<file path="src/rtl/bram_fifo_ctrl_if.sv">
// Valid/ready word stream used on both sides of the BRAM FIFO controller.
interface bram_fifo_ctrl_if #(
  parameter int DATA_WIDTH = 64
);
  logic                  valid;
  logic                  ready;
  logic [DATA_WIDTH-1:0] data;

  modport master (output valid, output data, input ready);
  modport slave  (input valid, input data, output ready);
endinterface

</file>
<file path="src/rtl/bram_fifo_ctrl.sv">
// FIFO controller around a simple-dual-port BRAM with 2-cycle read latency;
// reads are prefetched through the BRAM pipeline into a 3-entry skid buffer.
module bram_fifo_ctrl #(
  parameter int DATA_WIDTH = 64,
  parameter int DEPTH      = 512,
  parameter int ADDR_WIDTH = $clog2(DEPTH)
) (
  input  logic                  clka,
  input  logic                  rsta,
  bram_fifo_ctrl_if.slave       s,
  bram_fifo_ctrl_if.master      m,
  output logic [ADDR_WIDTH:0]   count,
  output logic [ADDR_WIDTH-1:0] ram_addra,
  output logic [DATA_WIDTH-1:0] ram_dina,
  output logic                  ram_wea,
  output logic [ADDR_WIDTH-1:0] ram_addrb,
  output logic                  ram_enb,
  output logic                  ram_regceb,
  output logic                  ram_rstb,
  input  logic [DATA_WIDTH-1:0] ram_doutb
);

  localparam int OCC_W = ADDR_WIDTH + 1;

  logic [ADDR_WIDTH-1:0] wptr;
  logic [ADDR_WIDTH-1:0] rptr;
  logic [ADDR_WIDTH:0]   ram_occ;
  logic                  vld_p1;
  logic                  vld_p2;
  logic [2:0]            skid_cnt;
  logic [1:0]            skid_head;
  logic [1:0]            skid_tail;
  logic [DATA_WIDTH-1:0] skid_mem [3];

  logic                  push;
  logic                  pop;
  logic                  issue;
  logic [2:0]            inflight;

  function automatic logic [1:0] skid_inc(input logic [1:0] p);
    return (p == 2'd2) ? 2'd0 : p + 2'd1;
  endfunction

  // ram_occ never exceeds DEPTH (a power of 2), so its MSB alone means full.
  assign s.ready  = ~ram_occ[ADDR_WIDTH];
  assign push     = s.valid & s.ready & ~rsta;

  assign m.valid  = (skid_cnt != 3'd0);
  assign m.data   = skid_mem[skid_head];
  assign pop      = m.valid & m.ready;

  // Credit: every word in the read pipeline already owns a skid slot.
  assign inflight = skid_cnt + {2'b00, vld_p1} + {2'b00, vld_p2};
  assign issue    = ~rsta & (ram_occ != '0) & (inflight < (3'd3 + {2'b00, pop}));

  assign ram_wea    = push;
  assign ram_addra  = wptr;
  assign ram_dina   = s.data;
  assign ram_enb    = issue;
  assign ram_addrb  = rptr;
  assign ram_regceb = vld_p1;
  assign ram_rstb   = rsta;

  assign count = ram_occ + OCC_W'(vld_p1) + OCC_W'(vld_p2) + OCC_W'(skid_cnt);

  always_ff @(posedge clka) begin
    if (rsta) begin
      wptr      <= '0;
      rptr      <= '0;
      ram_occ   <= '0;
      vld_p1    <= 1'b0;
      vld_p2    <= 1'b0;
      skid_cnt  <= '0;
      skid_head <= '0;
      skid_tail <= '0;
    end else begin
      if (push)  wptr <= wptr + ADDR_WIDTH'(1);
      if (issue) rptr <= rptr + ADDR_WIDTH'(1);

      unique case ({push, issue})
        2'b10:   ram_occ <= ram_occ + OCC_W'(1);
        2'b01:   ram_occ <= ram_occ - OCC_W'(1);
        default: ram_occ <= ram_occ;
      endcase

      // Read pipeline: p1 = BRAM array read, p2 = BRAM output register.
      vld_p1 <= issue;
      vld_p2 <= vld_p1;

      if (vld_p2) skid_tail <= skid_inc(skid_tail);
      if (pop)    skid_head <= skid_inc(skid_head);

      unique case ({vld_p2, pop})
        2'b10:   skid_cnt <= skid_cnt + 3'd1;
        2'b01:   skid_cnt <= skid_cnt - 3'd1;
        default: skid_cnt <= skid_cnt;
      endcase
    end
  end

  always_ff @(posedge clka) begin
    if (vld_p2) skid_mem[skid_tail] <= ram_doutb;
  end

  a_skid_bound: assert property (@(posedge clka) disable iff (rsta)
    skid_cnt <= 3'd3);

  a_skid_no_overflow: assert property (@(posedge clka) disable iff (rsta)
    !(vld_p2 && (skid_cnt == 3'd3) && !pop));

endmodule

</file>
<file path="src/flat_wrapper.sv">
// flat-port wrapper written by rule: the top's interface ports become plain ports
module bram_fifo_ctrl_flat 
#(
  parameter int DATA_WIDTH = 64,
  parameter int DEPTH      = 512,
  parameter int ADDR_WIDTH = $clog2(DEPTH)
)
  (clka, rsta, count, ram_addra, ram_dina, ram_wea, ram_addrb, ram_enb, ram_regceb, ram_rstb, ram_doutb, s_valid, s_data, s_ready, m_valid, m_data, m_ready);
  bram_fifo_ctrl_if #(.DATA_WIDTH(DATA_WIDTH)) s_i ();
  bram_fifo_ctrl_if #(.DATA_WIDTH(DATA_WIDTH)) m_i ();
  input  logic clka;
  input  logic rsta;
  output logic [ADDR_WIDTH:0] count;
  output logic [ADDR_WIDTH-1:0] ram_addra;
  output logic [DATA_WIDTH-1:0] ram_dina;
  output logic ram_wea;
  output logic [ADDR_WIDTH-1:0] ram_addrb;
  output logic ram_enb;
  output logic ram_regceb;
  output logic ram_rstb;
  input  logic [DATA_WIDTH-1:0] ram_doutb;
  input wire logic [$bits(s_i.valid)-1:0] s_valid;
  input wire logic [$bits(s_i.data)-1:0] s_data;
  output wire logic [$bits(s_i.ready)-1:0] s_ready;
  output wire logic [$bits(m_i.valid)-1:0] m_valid;
  output wire logic [$bits(m_i.data)-1:0] m_data;
  input wire logic [$bits(m_i.ready)-1:0] m_ready;
  assign s_i.valid = s_valid;
  assign s_i.data = s_data;
  assign s_ready = s_i.ready;
  assign m_valid = m_i.valid;
  assign m_data = m_i.data;
  assign m_i.ready = m_ready;
  bram_fifo_ctrl #(.DATA_WIDTH(DATA_WIDTH), .DEPTH(DEPTH), .ADDR_WIDTH(ADDR_WIDTH)) u_core (.clka(clka), .rsta(rsta), .s(s_i), .m(m_i), .count(count), .ram_addra(ram_addra), .ram_dina(ram_dina), .ram_wea(ram_wea), .ram_addrb(ram_addrb), .ram_enb(ram_enb), .ram_regceb(ram_regceb), .ram_rstb(ram_rstb), .ram_doutb(ram_doutb));
endmodule
</file>
<file path="config.mk">
export PLATFORM = asap7
export DESIGN_NAME = bram_fifo_ctrl_flat
export DESIGN_NICKNAME = d
export VERILOG_FILES = /design/src/rtl/bram_fifo_ctrl_if.sv /design/src/rtl/bram_fifo_ctrl.sv /design/src/flat_wrapper.sv
export SDC_FILE = /design/constraint.sdc
export NUM_CORES = 1
export LEC_CHECK = 0
export ABC_AREA = 1
export BUFFER_PORTS_ARGS = -buffer_cell BUFx2_ASAP7_75t_R
export CAP_MARGIN = 20
export CORE_MARGIN = 1
export CORE_UTILIZATION = 45
export CORNER = TC
export CTS_BUF_LIST = BUFx8_ASAP7_75t_R
export DETAILED_ROUTE_END_ITERATION = 8
export PLACE_DENSITY = 0.78
export SYNTH_ARGS = -nofsm -noshare
export SYNTH_HDL_FRONTEND = slang
export SYNTH_SLANG_ARGS = --single-unit
export TNS_END_PERCENT = 5
</file>
<file path="constraint.sdc">
# times in ps, capacitances in fF
create_clock -name clka -period 1570 [get_ports clka]
set_input_delay 314 -clock clka [delete_from_list [all_inputs] [get_ports clka]]
set_output_delay 314 -clock clka [all_outputs]
set_load 1 [all_outputs]
</file>
* Yosys cells after proc, flatten, opt, wreduce, memory -nomap -nowiden *
Memories as Yosys holds them, arrays and structs flattened. A register that Yosys moved wholly into a read port is not among the register bits.
Index checks and enable logic that the tools add are counted.

word-level totals
  output and inout port bits = 162
  register bits = 37
  word-level logic and storage cells = 49
  memories kept = 1
  input bits = 132
  memory bits (writable) = 192

memories
  name             depth  bits a word  read ports  clocked after Yosys merged registers in  wr ports  RTL line              source
  u_core.skid_mem  3      64           1           1                                        1         bram_fifo_ctrl.sv:33  logic [DATA_WIDTH-1:0] skid_mem [3];

cells by class
  equal/unequal tests = 6
  muxes and demuxes = 8
  $lt $le $gt $ge = 1
  $add $sub $neg = 14
  reductions and logical operators = 4
  bitwise operators = 7

operator list
  kind                                                 count
  adder 10 x 1 -> 10 bit                               2
  case mux 10 bit (2 select lines)                     1
  adder 9 x 1 -> 9 bit (second input constant)         2
  adder 10 x 1 -> 10 bit (second input constant)       1
  adder 10 x 3 -> 10 bit                               1
  nonzero test 10 bit                                  1
  subtractor 10 x 1 -> 10 bit (second input constant)  1
  == test 2 bit (second input constant)                4
  2-to-1 mux 2 bit                                     4
  adder 3 x 1 -> 3 bit                                 2
  case mux 3 bit (2 select lines)                      1
  bitwise AND 1 bit                                    5
  adder 2 x 1 -> 2 bit (second input constant)         2
  == test 2 x 1 -> 1 bit (second input constant)       2
  nonzero test 2 bit                                   2
  adder 2 x 1 -> 3 bit (first input constant)          1
  adder 3 x 1 -> 3 bit (second input constant)         1
  less-than comparator 3 bit                           1
  nonzero test 3 bit                                   1
  subtractor 3 x 1 -> 3 bit (second input constant)    1
  2-to-1 mux 1 bit                                     2
  inverter 1 bit                                       2

* Depth between registers and ports, before layout *
Gate-level depths: netlist (run 1).

  depth in word-level cells = 7
  gate-level depth with buffers = 15
  depth with buffers taken out = 13

* Worst setup path after synthesis (run 1) *
No wires, ideal clock.

  path kind = flip-flop to output port
  start = reg u_core.skid_cnt[0]
  end = out count[9]
  required time = 1,256.0 ps
  path buffers = 0
  setup slack = 818.2 ps
  stages on the path, launching flop included = 14
  data arrival time = 437.8 ps
  cell sequence = DFFHQNx1 FAx1 NAND2x1 FAx1 INVx1 FAx1 INVx1 FAx1 NAND2x1 NOR2x1 NAND2x1 NOR2x1 NAND2x1 XOR2x2

on the way
  cells in the longest elaborated chain, start to end = 1

ends and longest elaborated chain
  what                    RTL line              source
  from (decl)             bram_fifo_ctrl.sv:30  logic [2:0] skid_cnt;
  from (signal assigned)  bram_fifo_ctrl.sv:94  2'b10: skid_cnt <= skid_cnt + 3'd1;
  from (signal assigned)  bram_fifo_ctrl.sv:95  2'b01: skid_cnt <= skid_cnt - 3'd1;
  from (signal assigned)  bram_fifo_ctrl.sv:96  default: skid_cnt <= skid_cnt;
  adder 10 x 3 -> 10 bit  bram_fifo_ctrl.sv:64  assign count = ram_occ + OCC_W'(vld_p1) + OCC_W'(vld_p2) + OCC_W'(skid_cnt);
  to (decl)               flat_wrapper.sv:13    output logic [ADDR_WIDTH:0] count;

No other way between the ends.

* Worst setup path in the final report (run 1) *
Ends and elaborated chain as after synthesis.

==> results by group, run 1 <==
Power and ir drop
  – PwrDens: 5530 nW/um^2
  – Reg power frac: 38.4%
  – IR drop worst, VDD: 1.13 mV
  – Logic pwr share: 47.8%
  – Pwr Total: 0.939 mW
  – P_int: 0.614 mW
  – Sw Ratio: 34.6%
  – Sw Pwr: 0.324 mW
  – Clock network power share: 13.8%
  – P_leak: 143 nW

Synth
  – Syn_area_per_cell: 0.129 sq um
  – FF+latch count, synth: 231
  – Yosys top cell by area: DFFHQNx1
  – Ys flop type: DFFHQNx1
  – Synth top cells by count: AO21x1, DFFHQNx1, NOR2x1, BUFx2, NAND2x1
  – Ranking of synthesized cells by area: DFFHQNx1, AO21x1, NOR2x1
  – Post-synthesis adder-cell area fraction: 0.649%
  – Synth top area share: 42.8%
  – XOR/XNOR Fraction of Synth Area: 3.10%
  – Mapped Area: 157 sq um
  – Combinational family with the most area after synthesis: compound AO/OA/AOI/OAI gates
  – Dominant cell by count in the synthesized netlist: AO21x1
  – Cells after Synth: 1221
  – Sequential area share after synthesis: 42.8%
  – Syn. warnings: 1
  – Compound-Gate Fraction of Synth Area: 27.7%
  – Post-synth net total: 1358
  – Cell variety after synth: 34
  – Post-synth ARST share: 0%
  – Simple-gate share of the synthesized area: 16.9%

Place
  – DP HPWL: 1850 microns
  – Port Buffers: 165
  – Placer Congestion: 0.548
  – Pre-CTS setup slack: 762 ps

CTS
  – Num CTS Buffers: 27
  – Max Root-Sink Buffers: 3
  – # Post-CTS Setup Buffers: 0
  – Reg clk slew, reported paths: 15 ps
  – Root Buffer: BUFx8
  – H-Tree Depth: 1
  – Clk Latency, worst-skew pair: 83 ps
  – Post-CTS sizing: 0
  – CTS tree: built
  – Clock Sinks: 231
  – CTS Hold Bufs: 0

Worst setup path
  – Worst setup SP type: register
  – CP Launch Point: u_core.skid_cnt[0]$_SDFFE_PP0P_
  – Critical Path End Type: output port
  – Worst path required time: 1256 ps
  – Crit path max-delay family: adder cells
  – R2r worst-path depth: 12
  – Worst Path Class, Setup: reg2out
  – CP max stage delay: 106 ps
  – Crit path max fanout: 6
  – CP Depth: 14
  – Buf+Inv Stages, Crit Path: 3
  – Slowest CP cell: FAx1
  – Reg2reg start: u_core.skid_cnt[0]$_SDFFE_PP0P_
  – CP Cell Sequence: FAx1, NAND2x1, FAx1, INVx1, FAx1, INVx1, FAx1, NAND2x1, NOR2x1, NAND2x1, NOR2x1, NAND2x1, XOR2x2, BUFx2
  – Crit path DAT: 579 ps

Die
  – I/O pins: 294
  – Die Y: 20.7 microns
  – # rows: 68
  – Core Footprint: 342 sq um
  – Initial Util: 46.0%
  – Die Width: 20.7 microns
  – Die ar.: 428 sq um

Global route
  – GRT overflow: 0
  – Total track usage: 7.94%
  – Largest net degree at the start of global routing: 66
  – First-pass GRT wire length: 4620 microns
  – GR Layer Usage M3: 15.1%
  – Vias in the first global route: 9608
  – M4 global-route usage: 2.49%
  – Routing usage on M2: 19.0%
  – Gr busiest metal: M2

Timing
  – Worst slew pin tran: 271 ps
  – Fin. Hold Viols: 0
  – Clk_skew: 4.85 ps
  – Setup ws final: 677 ps
  – Final setup vio count: 0
  – Min Tclk post-route: 893 ps
  – Final Cycle Share: 56.9%
  – Max-slew violations: 0
  – Post-Route Hold Slack: 65.3 ps
  – Max Fclk: 1.12 GHz
  – Max-slew headroom: 15.3%
  – RSZ-0062 raised after global routing: no
  – Setup_tns: 0 ps

Routing
  – Drt pass-1 iters: 3
  – # DRC: 0
  – DRT antenna net count: 0
  – Routed vias/inst: 7.07
  – Drt wl/cell: 1.98 microns
  – Vias: 10200
  – DRT iter0 DRCs: 207
  – Final WL: 2850 microns

Final layout
  – Share of cells above drive strength 1: 26.6%
  – Area of the multi-input gates: 76.2 sq um
  – Synth-to-Final Area Change: 7.91%
  – N_diodes: 0
  – Fillers: 1635
  – Nets@finish: 1421
  – Reg area: 67.4 sq um

Min path
  – Hold path startpoint: u_core.skid_mem[0][49]$_DFFE_PP_
  – Hold depth: 2
  – Worst hold-check path type: reg2reg

Status
  – Status: completed

Job
  – Max Cap Viol: 0
-- through the flow --
step | instances | area [sq um] | utilization [%]
after global placement | 1391 | 163 | 47.8
after global routing | 1439 | 170 | 49.6
after floorplan | 1221 | 157 | -
final | 1439 | 170 | 49.6
after detailed placement | 1391 | 163 | 47.8
after CTS | 1439 | 170 | 49.6
-- flip-flops by register name, summed over array words and instances, names as in the netlist, named ones only --
register and cells:
u_core.ram_regceb 1, u_core.ram_occ 10, u_core.vld_p2 1, u_core.ram_addra 9, u_core.skid_mem 192, u_core.skid_cnt 3
u_core.ram_addrb 9, u_core.skid_head 2, u_core.skid_tail 2
-- power by group through the flow --
stage               Sequential (mW)  Clock, mW  Combinational [mW]
floorplan                     0.360          0               0.372
global route                  0.365      0.137               0.475
detailed placement            0.367          0               0.452
finish                        0.360      0.129               0.449
global placement              0.366          0               0.449
CTS                           0.361      0.132               0.454
-- path summary, 6_finish.rpt --
| check | endpoint | slack (ps) |
|---|---|---|
| max reg2reg | u_core.ram_occ[9]$_SDFFE_PP0P_ | 1091 |
| max | count[9] | 677 |
| min reg2reg | u_core.skid_mem[0][49]$_DFFE_PP_ | 65 |
| min | u_core.skid_mem[0][49]$_DFFE_PP_ | 65 |
-- area by class of cell --
cell class | count | share of cell area [%]
timing repair buffer | 175 | 7.60
multi-input combinational | 784 | 44.9
clock inverter | 17 | 0.507
clock buffer | 31 | 3.20
inverter | 65 | 1.79
sequential | 231 | 39.7
tap | 136 | 2.34
-- tightest hold or removal path, cell delays in order, from the launching register on --
cell      delay, ps
DFFHQNx1         53
NAND2x1          10
OA21x2           16
-- cells in the final DEF (no fill, tap or decap), types with 2 or more instances in the layout --
cell,instances
XNOR2x2,5
AND3x1,19
OA211x2,3
XOR2x1,4
FAx1,5
BUFx8,31
XOR2x2,21
AO21x1,280
INVx4,2
NOR3x1,3
INVx3,2
AOI21x1,17
AND2x4,2
OR3x1,5
OAI21x1,73
OA21x2,81
BUFx3,10
DFFHQNx1,229
AND2x2,8
NAND2x1,95
BUFx2,165
INVx1,70
NOR2x1,154
INVx2,7
OR2x2,2
-- cells by family after synthesis --
logic type,after synthesis
AO/OA/AOI/OAI,454
flip-flops,231
XOR/XNOR,30
adder cells (fa/ha/maj),5
AND/OR/NAND/NOR,295
buffers and inverters,206
-- metal layers --
layer	wire length, microns	part of all wire (%)	vias up
M3	1290	45	510
M7	0	0	-
M5	118	4.1	46
M1	-	-	4076
M6	7	0.25	0
M4	285	10	200
M2	1140	40	5343
Note: power is estimated with default switching activity, not from simulation.
==> run 2, diff against run 1 <==
--- a/config.mk
+++ b/config.mk
@@ -5,7 +5,7 @@
 export SDC_FILE = /design/constraint.sdc
 export NUM_CORES = 1
 export LEC_CHECK = 0
-export ABC_AREA = 1
+export ABC_AREA = 0
 export BUFFER_PORTS_ARGS = -buffer_cell BUFx2_ASAP7_75t_R
 export CAP_MARGIN = 20
 export CORE_MARGIN = 1
==> constraint.sdc (replaced) <==
# times in ps, capacitances in fF
create_clock -name clka -period 860 [get_ports clka]
set_input_delay 172 -clock clka [delete_from_list [all_inputs] [get_ports clka]]
set_output_delay 172 -clock clka [all_outputs]
set_load 1 [all_outputs]
==> run 2 against run 1 <==
  * Sequential power is 84% higher
  * Sequential cell count stayed put
  * Non-clock buffer count is 2 lower
  * Clock skew is 0.077 ps higher
  * Register-to-register slack worse by 800 ps
  * Via count is 0.22% lower
==> results by group, run 2 <==
Synth
  – Sequential area share after synthesis: 42.1% (was 42.8%)
  – Mapped Area: 160 sq um (was 157 sq um)
  – Ranking of synthesized cells by area: DFFHQNx1, AO21x1, NOR2x1 (unchanged)
  – Synth top cells by count: AO21x1, NOR2x1, DFFHQNx1, BUFx2, INVx1 (was AO21x1, DFFHQNx1, NOR2x1, BUFx2, NAND2x1)
  – Yosys top cell by area: DFFHQNx1 (unchanged)
  – Cells after Synth: 1310 (was 1221)
  – Post-synth net total: 1447 (was 1358)
  – Syn. warnings: 1 (unchanged)
  – Post-synth ARST share: 0% (unchanged)
  – FF+latch count, synth: 231 (unchanged)
  – Synth top area share: 42.1% (was 42.8%)
  – Syn_area_per_cell: 0.122 sq um (was 0.129 sq um)
  – Ys flop type: DFFHQNx1 (unchanged)
  – Cell variety after synth: 33 (was 34)

Power and ir drop
  – P_int: 1.07 mW (was 0.614 mW)
  – P_leak: 149 nW (was 143 nW)
  – Sw Ratio: 30.8% (was 34.6%)
  – Logic pwr share: 39.8% (was 47.8%)
  – IR drop worst, VDD: 1.75 mV (was 1.13 mV)
  – Pwr Total: 1.55 mW (was 0.939 mW)
  – PwrDens: 8950 nW/um^2 (was 5530 nW/um^2)
  – Sw Pwr: 0.477 mW (was 0.324 mW)
  – Reg power frac: 42.9% (was 38.4%)
  – Clock network power share: 17.3% (was 13.8%)

Die
  – Die Width: 20.9 microns (was 20.7 microns)
  – Die Y: 20.9 microns (was 20.7 microns)
  – I/O pins: 294 (unchanged)
  – Die ar.: 435 sq um (was 428 sq um)
  – # rows: 69 (was 68)
  – Initial Util: 45.8% (was 46.0%)
  – Core Footprint: 350 sq um (was 342 sq um)

Worst setup path
  – CP max stage delay: 105 ps (was 106 ps)
  – R2r worst-path depth: 13 (was 12)
  – Crit path DAT: 601 ps (was 579 ps)
  – Reg2reg start: u_core.vld_p2$_SDFF_PP0_ (was u_core.skid_cnt[0]$_SDFFE_PP0P_)
  – Critical Path End Type: output port (unchanged)
  – Worst path required time: 688 ps (was 1256 ps)
  – CP dominant cell by count: FAx1
  – Crit path max fanout: 9 (was 6)
  – Worst setup SP type: register (unchanged)
  – R2R Path End: u_core.ram_occ[8]$_SDFFE_PP0P_ (was u_core.ram_occ[9]$_SDFFE_PP0P_)
  – FF-to-FF setup slack: 290 ps (was 1091 ps)
  – Slowest CP cell: FAx1 (unchanged)
  – Worst Path Class, Setup: reg2out (unchanged)
  – CP Cell Sequence: FAx1, NAND2x1, FAx1, INVx1, FAx1, INVx1, FAx1, INVx1, OR3x1, OR3x1, OR2x2, XOR2x2, BUFx2 (was FAx1, NAND2x1, FAx1, INVx1, FAx1, INVx1, FAx1, NAND2x1, NOR2x1, NAND2x1, NOR2x1, NAND2x1, XOR2x2, BUFx2)

Routing
  – Vias: 10200 (about the same)
  – DRT antenna net count: 0 (unchanged)
  – Routed vias/inst: 6.68 (was 7.07)
  – DRT iter0 DRCs: 219 (was 207)
  – Detailed-routing wirelength on M2: 1120 microns (was 1140 microns)
  – M3 wire len: 1220 microns (was 1290 microns)
  – Final WL: 2730 microns (was 2850 microns)
  – # DRC: 0 (unchanged)
  – Drt wl/cell: 1.79 microns (was 1.98 microns)
  – DR WL M4: 261 microns (was 285 microns)
  – Drt pass-1 iters: 3 (unchanged)

Final layout
  – Share of cells above drive strength 1: 25.0% (was 26.6%)
  – N_diodes: 0 (unchanged)
  – Fillers: 1780 (was 1635)
  – Commonest cells after routing, fill and taps aside: AO21x1, NOR2x1, DFFHQNx1 (was AO21x1, DFFHQNx1, BUFx2)
  – Top flop regs: u_core.skid_mem x192, u_core.ram_occ x10 (unchanged)
  – Nets@finish: 1496 (was 1421)
  – Synth-to-Final Area Change: 8.01% (was 7.91%)
  – Most flops, register: u_core.skid_mem (unchanged)
  – Largest register FFs: 192 (unchanged)

Timing
  – Final Cycle Share: 89.9%
  – Max-slew headroom: 8.84% (was 15.3%)
  – Fin. Hold Viols: 0 (unchanged)
  – Worst slew pin tran: 292 ps (was 271 ps)
  – Min Tclk post-route: 773 ps
  – Max-slew violations: 0 (unchanged)
  – RSZ-0062 raised after global routing: no (unchanged)
  – Max Fclk: 1.29 GHz
  – Final setup vio count: 0 (unchanged)
  – Setup_tns: 0 ps (unchanged)
  – Clk_skew: 4.93 ps (was 4.85 ps)

Place
  – Port Buffers: 165 (unchanged)
  – Placer Congestion: 0.533 (was 0.548)
  – DP HPWL: 1790 microns (was 1850 microns)

CTS
  – CTS tree: built (unchanged)
  – Max Root-Sink Buffers: 3 (unchanged)
  – H-Tree Depth: 1 (unchanged)
  – Clk Latency, worst-skew pair: 83 ps (about the same)
  – # Post-CTS Setup Buffers: 0 (unchanged)
  – Post-CTS sizing: 0 (unchanged)
  – Clock Sinks: 231 (unchanged)
  – Reg clk slew, reported paths: 16 ps (was 15 ps)
  – CTS Hold Bufs: 0 (unchanged)
  – Num CTS Buffers: 28 (was 27)
  – Root Buffer: BUFx8 (unchanged)

Status
  – Status: completed (unchanged)

Global route
  – GR Layer Usage M3: 14.5% (was 15.1%)
  – Total track usage: 7.52% (was 7.94%)
  – Routing usage on M2: 17.7% (was 19.0%)
  – M4 global-route usage: 2.47% (was 2.49%)
  – First-pass GRT wire length: 4430 microns (was 4620 microns)
  – Vias in the first global route: 9494 (was 9608)
  – Largest net degree at the start of global routing: 83 (was 66)
  – GRT overflow: 0 (unchanged)
  – Gr busiest metal: M2 (unchanged)

Min path
  – Hold depth: 1 (was 2)
  – Worst hold-check path type: reg2reg (unchanged)
  – Hold path startpoint: u_core.ram_addra[1]$_SDFFE_PP0P_ (was u_core.skid_mem[0][49]$_DFFE_PP_)
  – WHS Endpoint: u_core.ram_addra[1]$_SDFFE_PP0P_ (was u_core.skid_mem[0][49]$_DFFE_PP_)

Job
  – Max Cap Viol: 0 (unchanged)
run 2: changes by cell type after synthesis, sizes merged, moves of 12 or more:
| cell | previous run | this run |
|---|---|---|
| BUF | 141 | 154 |
| NOR2 | 155 | 263 |
| OAI21 | 73 | 10 |
| NAND2 | 95 | 74 |
| XNOR2 | 5 | 18 |
| XOR2 | 25 | 3 |
| AND2 | 10 | 22 |
| AO21 | 280 | 263 |
| INV | 65 | 109 |
run 2: power by group through the flow:
stage	Sequential [mW]	Combinational, mW	Clock (mW)
2_1_floorplan	0.645	0.536	0
3_3_place_gp	0.674	0.614	0
3_5_place_dp	0.676	0.618	0
4_1_cts	0.665	0.621	0.272
5_1_grt	0.673	0.651	0.284
6_report	0.664	0.616	0.268
run 2: area by class of cell:
class                      count  area (sq um)  share of cell area [%]
multi-input combinational    816          76.4                    44.2
sequential                   231          67.4                    39.0
timing repair buffer         173          12.8                    7.42
clock buffer                  39          6.82                    3.94
inverter                     109          4.80                    2.77
tap                          138          4.02                    2.33
clock inverter                13         0.671                   0.388
run 2: worst max path at each step:
stage,cells after the start,startpoint,to
after global routing,13,u_core.vld_p2$_SDFF_PP0_,count[9]
after detailed placement,13,u_core.vld_p2$_SDFF_PP0_,count[9]
after global placement,13,u_core.vld_p2$_SDFF_PP0_,count[9]
final,13,u_core.vld_p2$_SDFF_PP0_,count[9]
after floorplan,12,u_core.skid_cnt[0]$_SDFFE_PP0P_,count[9]
after CTS,13,u_core.vld_p2$_SDFF_PP0_,count[9]
run 2: cell families after synthesis:
kind of cell / after synthesis / synth area share, %
compound gates: 365 / 21.4
xor+xnor: 21 / 2.13
fa+ha+maj: 5 / 0.637
buf+inv: 263 / 10.2
flops: 231 / 42.1
simple gates: 425 / 23.5
run 2: metal layers:
metal	vias up	part of all wire [%]
M1	4239	-
M2	5217	41
M3	454	45
M4	217	9.6
M5	26	4.5
M6	0	0.073
M7	-	0
run 2: critical path, delay by kind of cell (launching register included):
family / cells / cell delay (ps)
adder cells (fa/ha/maj): 4 / 187
AND/OR/NAND/NOR: 4 / 136
flip-flops: 1 / 86
buffers and inverters: 4 / 76
XOR/XNOR: 1 / 32
run 2: stage by stage:
stage	cell area, sq um	hold WS, ps	std cells	utilization (%)	setup slack [ps]
2_1_floorplan	160	62.1	1310	-	236
3_3_place_gp	166	64.1	1467	47.3	182
3_5_place_dp	166	65.6	1467	47.3	171
4_1_cts	173	66.7	1519	49.4	78.9
5_1_grt	173	69.0	1519	49.4	58.8
6_report	173	66.6	1519	49.4	86.9
==> run 3, diff against run 2 <==
--- a/config.mk
+++ b/config.mk
@@ -13,6 +13,8 @@
 export CORNER = TC
 export CTS_BUF_LIST = BUFx8_ASAP7_75t_R
 export DETAILED_ROUTE_END_ITERATION = 8
+export GPL_TIMING_DRIVEN = 0
+export HOLD_SLACK_MARGIN = 5.0
 export PLACE_DENSITY = 0.78
 export SYNTH_ARGS = -nofsm -noshare
 export SYNTH_HDL_FRONTEND = slang
==> run 3 against run 2 <==
  * Sequential power is 3.5% lower
  * Worst setup slack worse by 3.6 ps
  * Utilization grew 4.2 points
  * Final area rose by 8.6%
  * Clock power decreased by 4%
  * Cell count increased by 14%
  * Die area did not move
  * Fmax shrank 0.46%
  * Critical endpoint unchanged
==> results by group, run 3 (synthesis gave the netlist of run 2 again) <==
Timing
  – Setup_tns: 0 ps (unchanged)
  – Max Fclk: 1.29 GHz (about the same)
  – Final setup vio count: 0 (unchanged)
  – Max-slew violations: 0 (unchanged)
  – Fin. Hold Viols: 0 (unchanged)
  – Worst slew pin tran: 128 ps (was 292 ps)
  – Clk_skew: 6.16 ps (was 4.93 ps)
  – Setup ws final: 83.3 ps (was 86.9 ps)
  – Max-slew headroom: 60.1% (was 8.84%)
  – RSZ-0062 raised after global routing: no (unchanged)
  – Min Tclk post-route: 777 ps (was 773 ps)
  – Post-Route Hold Slack: 65.7 ps (was 66.6 ps)
  – Final Cycle Share: 90.3% (was 89.9%)

CTS
  – Reg clk slew, reported paths: 16 ps (about the same)
  – Post-CTS sizing: 0 (unchanged)
  – H-Tree Depth: 1 (unchanged)
  – CTS tree: built (unchanged)
  – Root Buffer: BUFx8 (unchanged)
  – Max Root-Sink Buffers: 3 (unchanged)
  – # Post-CTS Setup Buffers: 0 (unchanged)
  – Clock Sinks: 231 (unchanged)
  – Num CTS Buffers: 28 (unchanged)
  – CTS Hold Bufs: 0 (unchanged)
  – Clk Latency, worst-skew pair: 84 ps (was 83 ps)

Place
  – Pre-CTS setup slack: 177 ps (was 171 ps)
  – DP HPWL: 2480 microns (was 1790 microns)
  – Placer Congestion: 0.562 (was 0.533)
  – Port Buffers: 228 (was 165)

Routing
  – # DRC: 0 (unchanged)
  – Vias: 11600 (was 10200)
  – Drt wl/cell: 1.97 microns (was 1.79 microns)
  – Routed vias/inst: 6.71 (was 6.68)
  – Drt pass-1 iters: 4 (was 3)
  – DRT antenna net count: 0 (unchanged)
  – Final WL: 3400 microns (was 2730 microns)
  – DRT iter0 DRCs: 134 (was 219)

Global route
  – Largest net degree at the start of global routing: 14 (was 83)
  – Total track usage: 9.18% (was 7.52%)
  – Vias in the first global route: 11100 (was 9494)
  – First-pass GRT wire length: 5250 microns (was 4430 microns)
  – GRT overflow: 0 (unchanged)

Worst setup path
  – Critical Path End Type: output port (unchanged)
  – Slowest CP cell: FAx1 (unchanged)
  – Worst path required time: 688 ps (about the same)
  – Worst Path Class, Setup: reg2out (unchanged)
  – CP dominant cell by count: FAx1 (unchanged)
  – CP max stage delay: 114 ps (was 105 ps)
  – Crit path max fanout: 7 (was 9)
  – Worst setup SP type: register (unchanged)
  – Crit path DAT: 605 ps (was 601 ps)
  – CP Cell Sequence: FAx1, NAND2x1, FAx1, INVx1, FAx1, INVx1, FAx1, INVx1, OR3x1, OR3x1, OR2x2, XOR2x2, BUFx2 (unchanged)

Power and ir drop
  – PwrDens: 8400 nW/um^2 (was 8950 nW/um^2)
  – P_leak: 166 nW (was 149 nW)
  – IR drop worst, VDD: 2.27 mV (was 1.75 mV)

Die
  – # rows: 69 (unchanged)
  – I/O pins: 294 (unchanged)
  – Die Width: 20.9 microns (unchanged)
  – Die Y: 20.9 microns (unchanged)
  – Core Footprint: 350 sq um (unchanged)
  – Die ar.: 435 sq um (unchanged)
  – Initial Util: 45.8% (unchanged)

Min path
  – Worst hold-check path type: reg2reg (unchanged)

Job
  – Max Cap Viol: 0 (unchanged)

Final layout
  – Largest register FFs: 192 (unchanged)
  – N_diodes: 0 (unchanged)
  – Most flops, register: u_core.skid_mem (unchanged)
  – Share of cells above drive strength 1: 34.7% (was 25.0%)
  – Nets@finish: 1705 (was 1496)
  – Commonest cells after routing, fill and taps aside: BUFx2, AO21x1, NOR2x1 (was AO21x1, NOR2x1, DFFHQNx1)
  – Synth-to-Final Area Change: 17.3% (was 8.01%)
  – Top flop regs: u_core.skid_mem x192, u_core.ram_occ x10 (unchanged)
  – Commonest non-fill, non-tap cell in the layout: BUFx2

Status
  – Status: completed (unchanged)
## run 3: worst max-delay path: cells and delay by family (launching register included)
| kind | cells | cell delay (ps) |
|---|---|---|
| buffers and inverters | 4 | 76 |
| and+or+nand+nor | 4 | 135 |
| DFF | 1 | 80 |
| adders and majority gates | 4 | 197 |
| xor gates and xnor gates | 1 | 32 |
## run 3: area by class of cell
cell class,instances,area (sq um)
clock inverters,13,0.729
plain buffers,154,11.6
fillers,1850,162
clock buffers,36,6.30
repair buffers,228,16.6
inverters,109,4.80
well taps,138,4.02
flip-flops and latches,231,67.4
multi-input cells,816,76.4
## run 3: metal layers
| metal | GRT usage, % | vias up | wire length, microns |
|---|---|---|---|
| M7 | 0 | - | 0 |
| M6 | 0 | 0 | 0 |
| M5 | 3.00 | 0 | 188 |
| M4 | 2.82 | 205 | 387 |
| M3 | 18.5 | 728 | 1590 |
| M2 | 20.5 | 5989 | 1230 |
| M1 | - | 4657 | - |
## run 3: metrics by stage
step                      utilization (%)  instance area [sq um]  cells  power (mW)
after detailed placement             51.6                    181   1676        1.33
after global placement               51.6                    181   1676        1.33
after global routing                 53.7                    188   1725        1.64
after CTS                            53.7                    188   1725        1.59
final                                53.7                    188   1725        1.58
after floorplan                         -                    160   1310        1.18
## run 3: path summary, 6_finish.rpt
kind | startpoint | to | slack, ps | cells after the start
setup reg to reg | u_core.skid_cnt[0]$_SDFFE_PP0P_ | u_core.ram_occ[8]$_SDFFE_PP0P_ | 291 | 14
hold / removal | u_core.ram_addra[1]$_SDFFE_PP0P_ | u_core.ram_addra[1]$_SDFFE_PP0P_ | 66 | 1
hold reg to reg | u_core.ram_addra[1]$_SDFFE_PP0P_ | u_core.ram_addra[1]$_SDFFE_PP0P_ | 66 | 1
setup / recovery | u_core.skid_cnt[0]$_SDFFE_PP0P_ | count[9] | 83 | 13
## run 3: where the power goes
group	switching [mW]	leakage, nW	internal [mW]
Clock	0.113	9.21	0.145
Combinational	0.289	105	0.390
Sequential	0.0927	52.0	0.548
Total	0.495	166	1.08
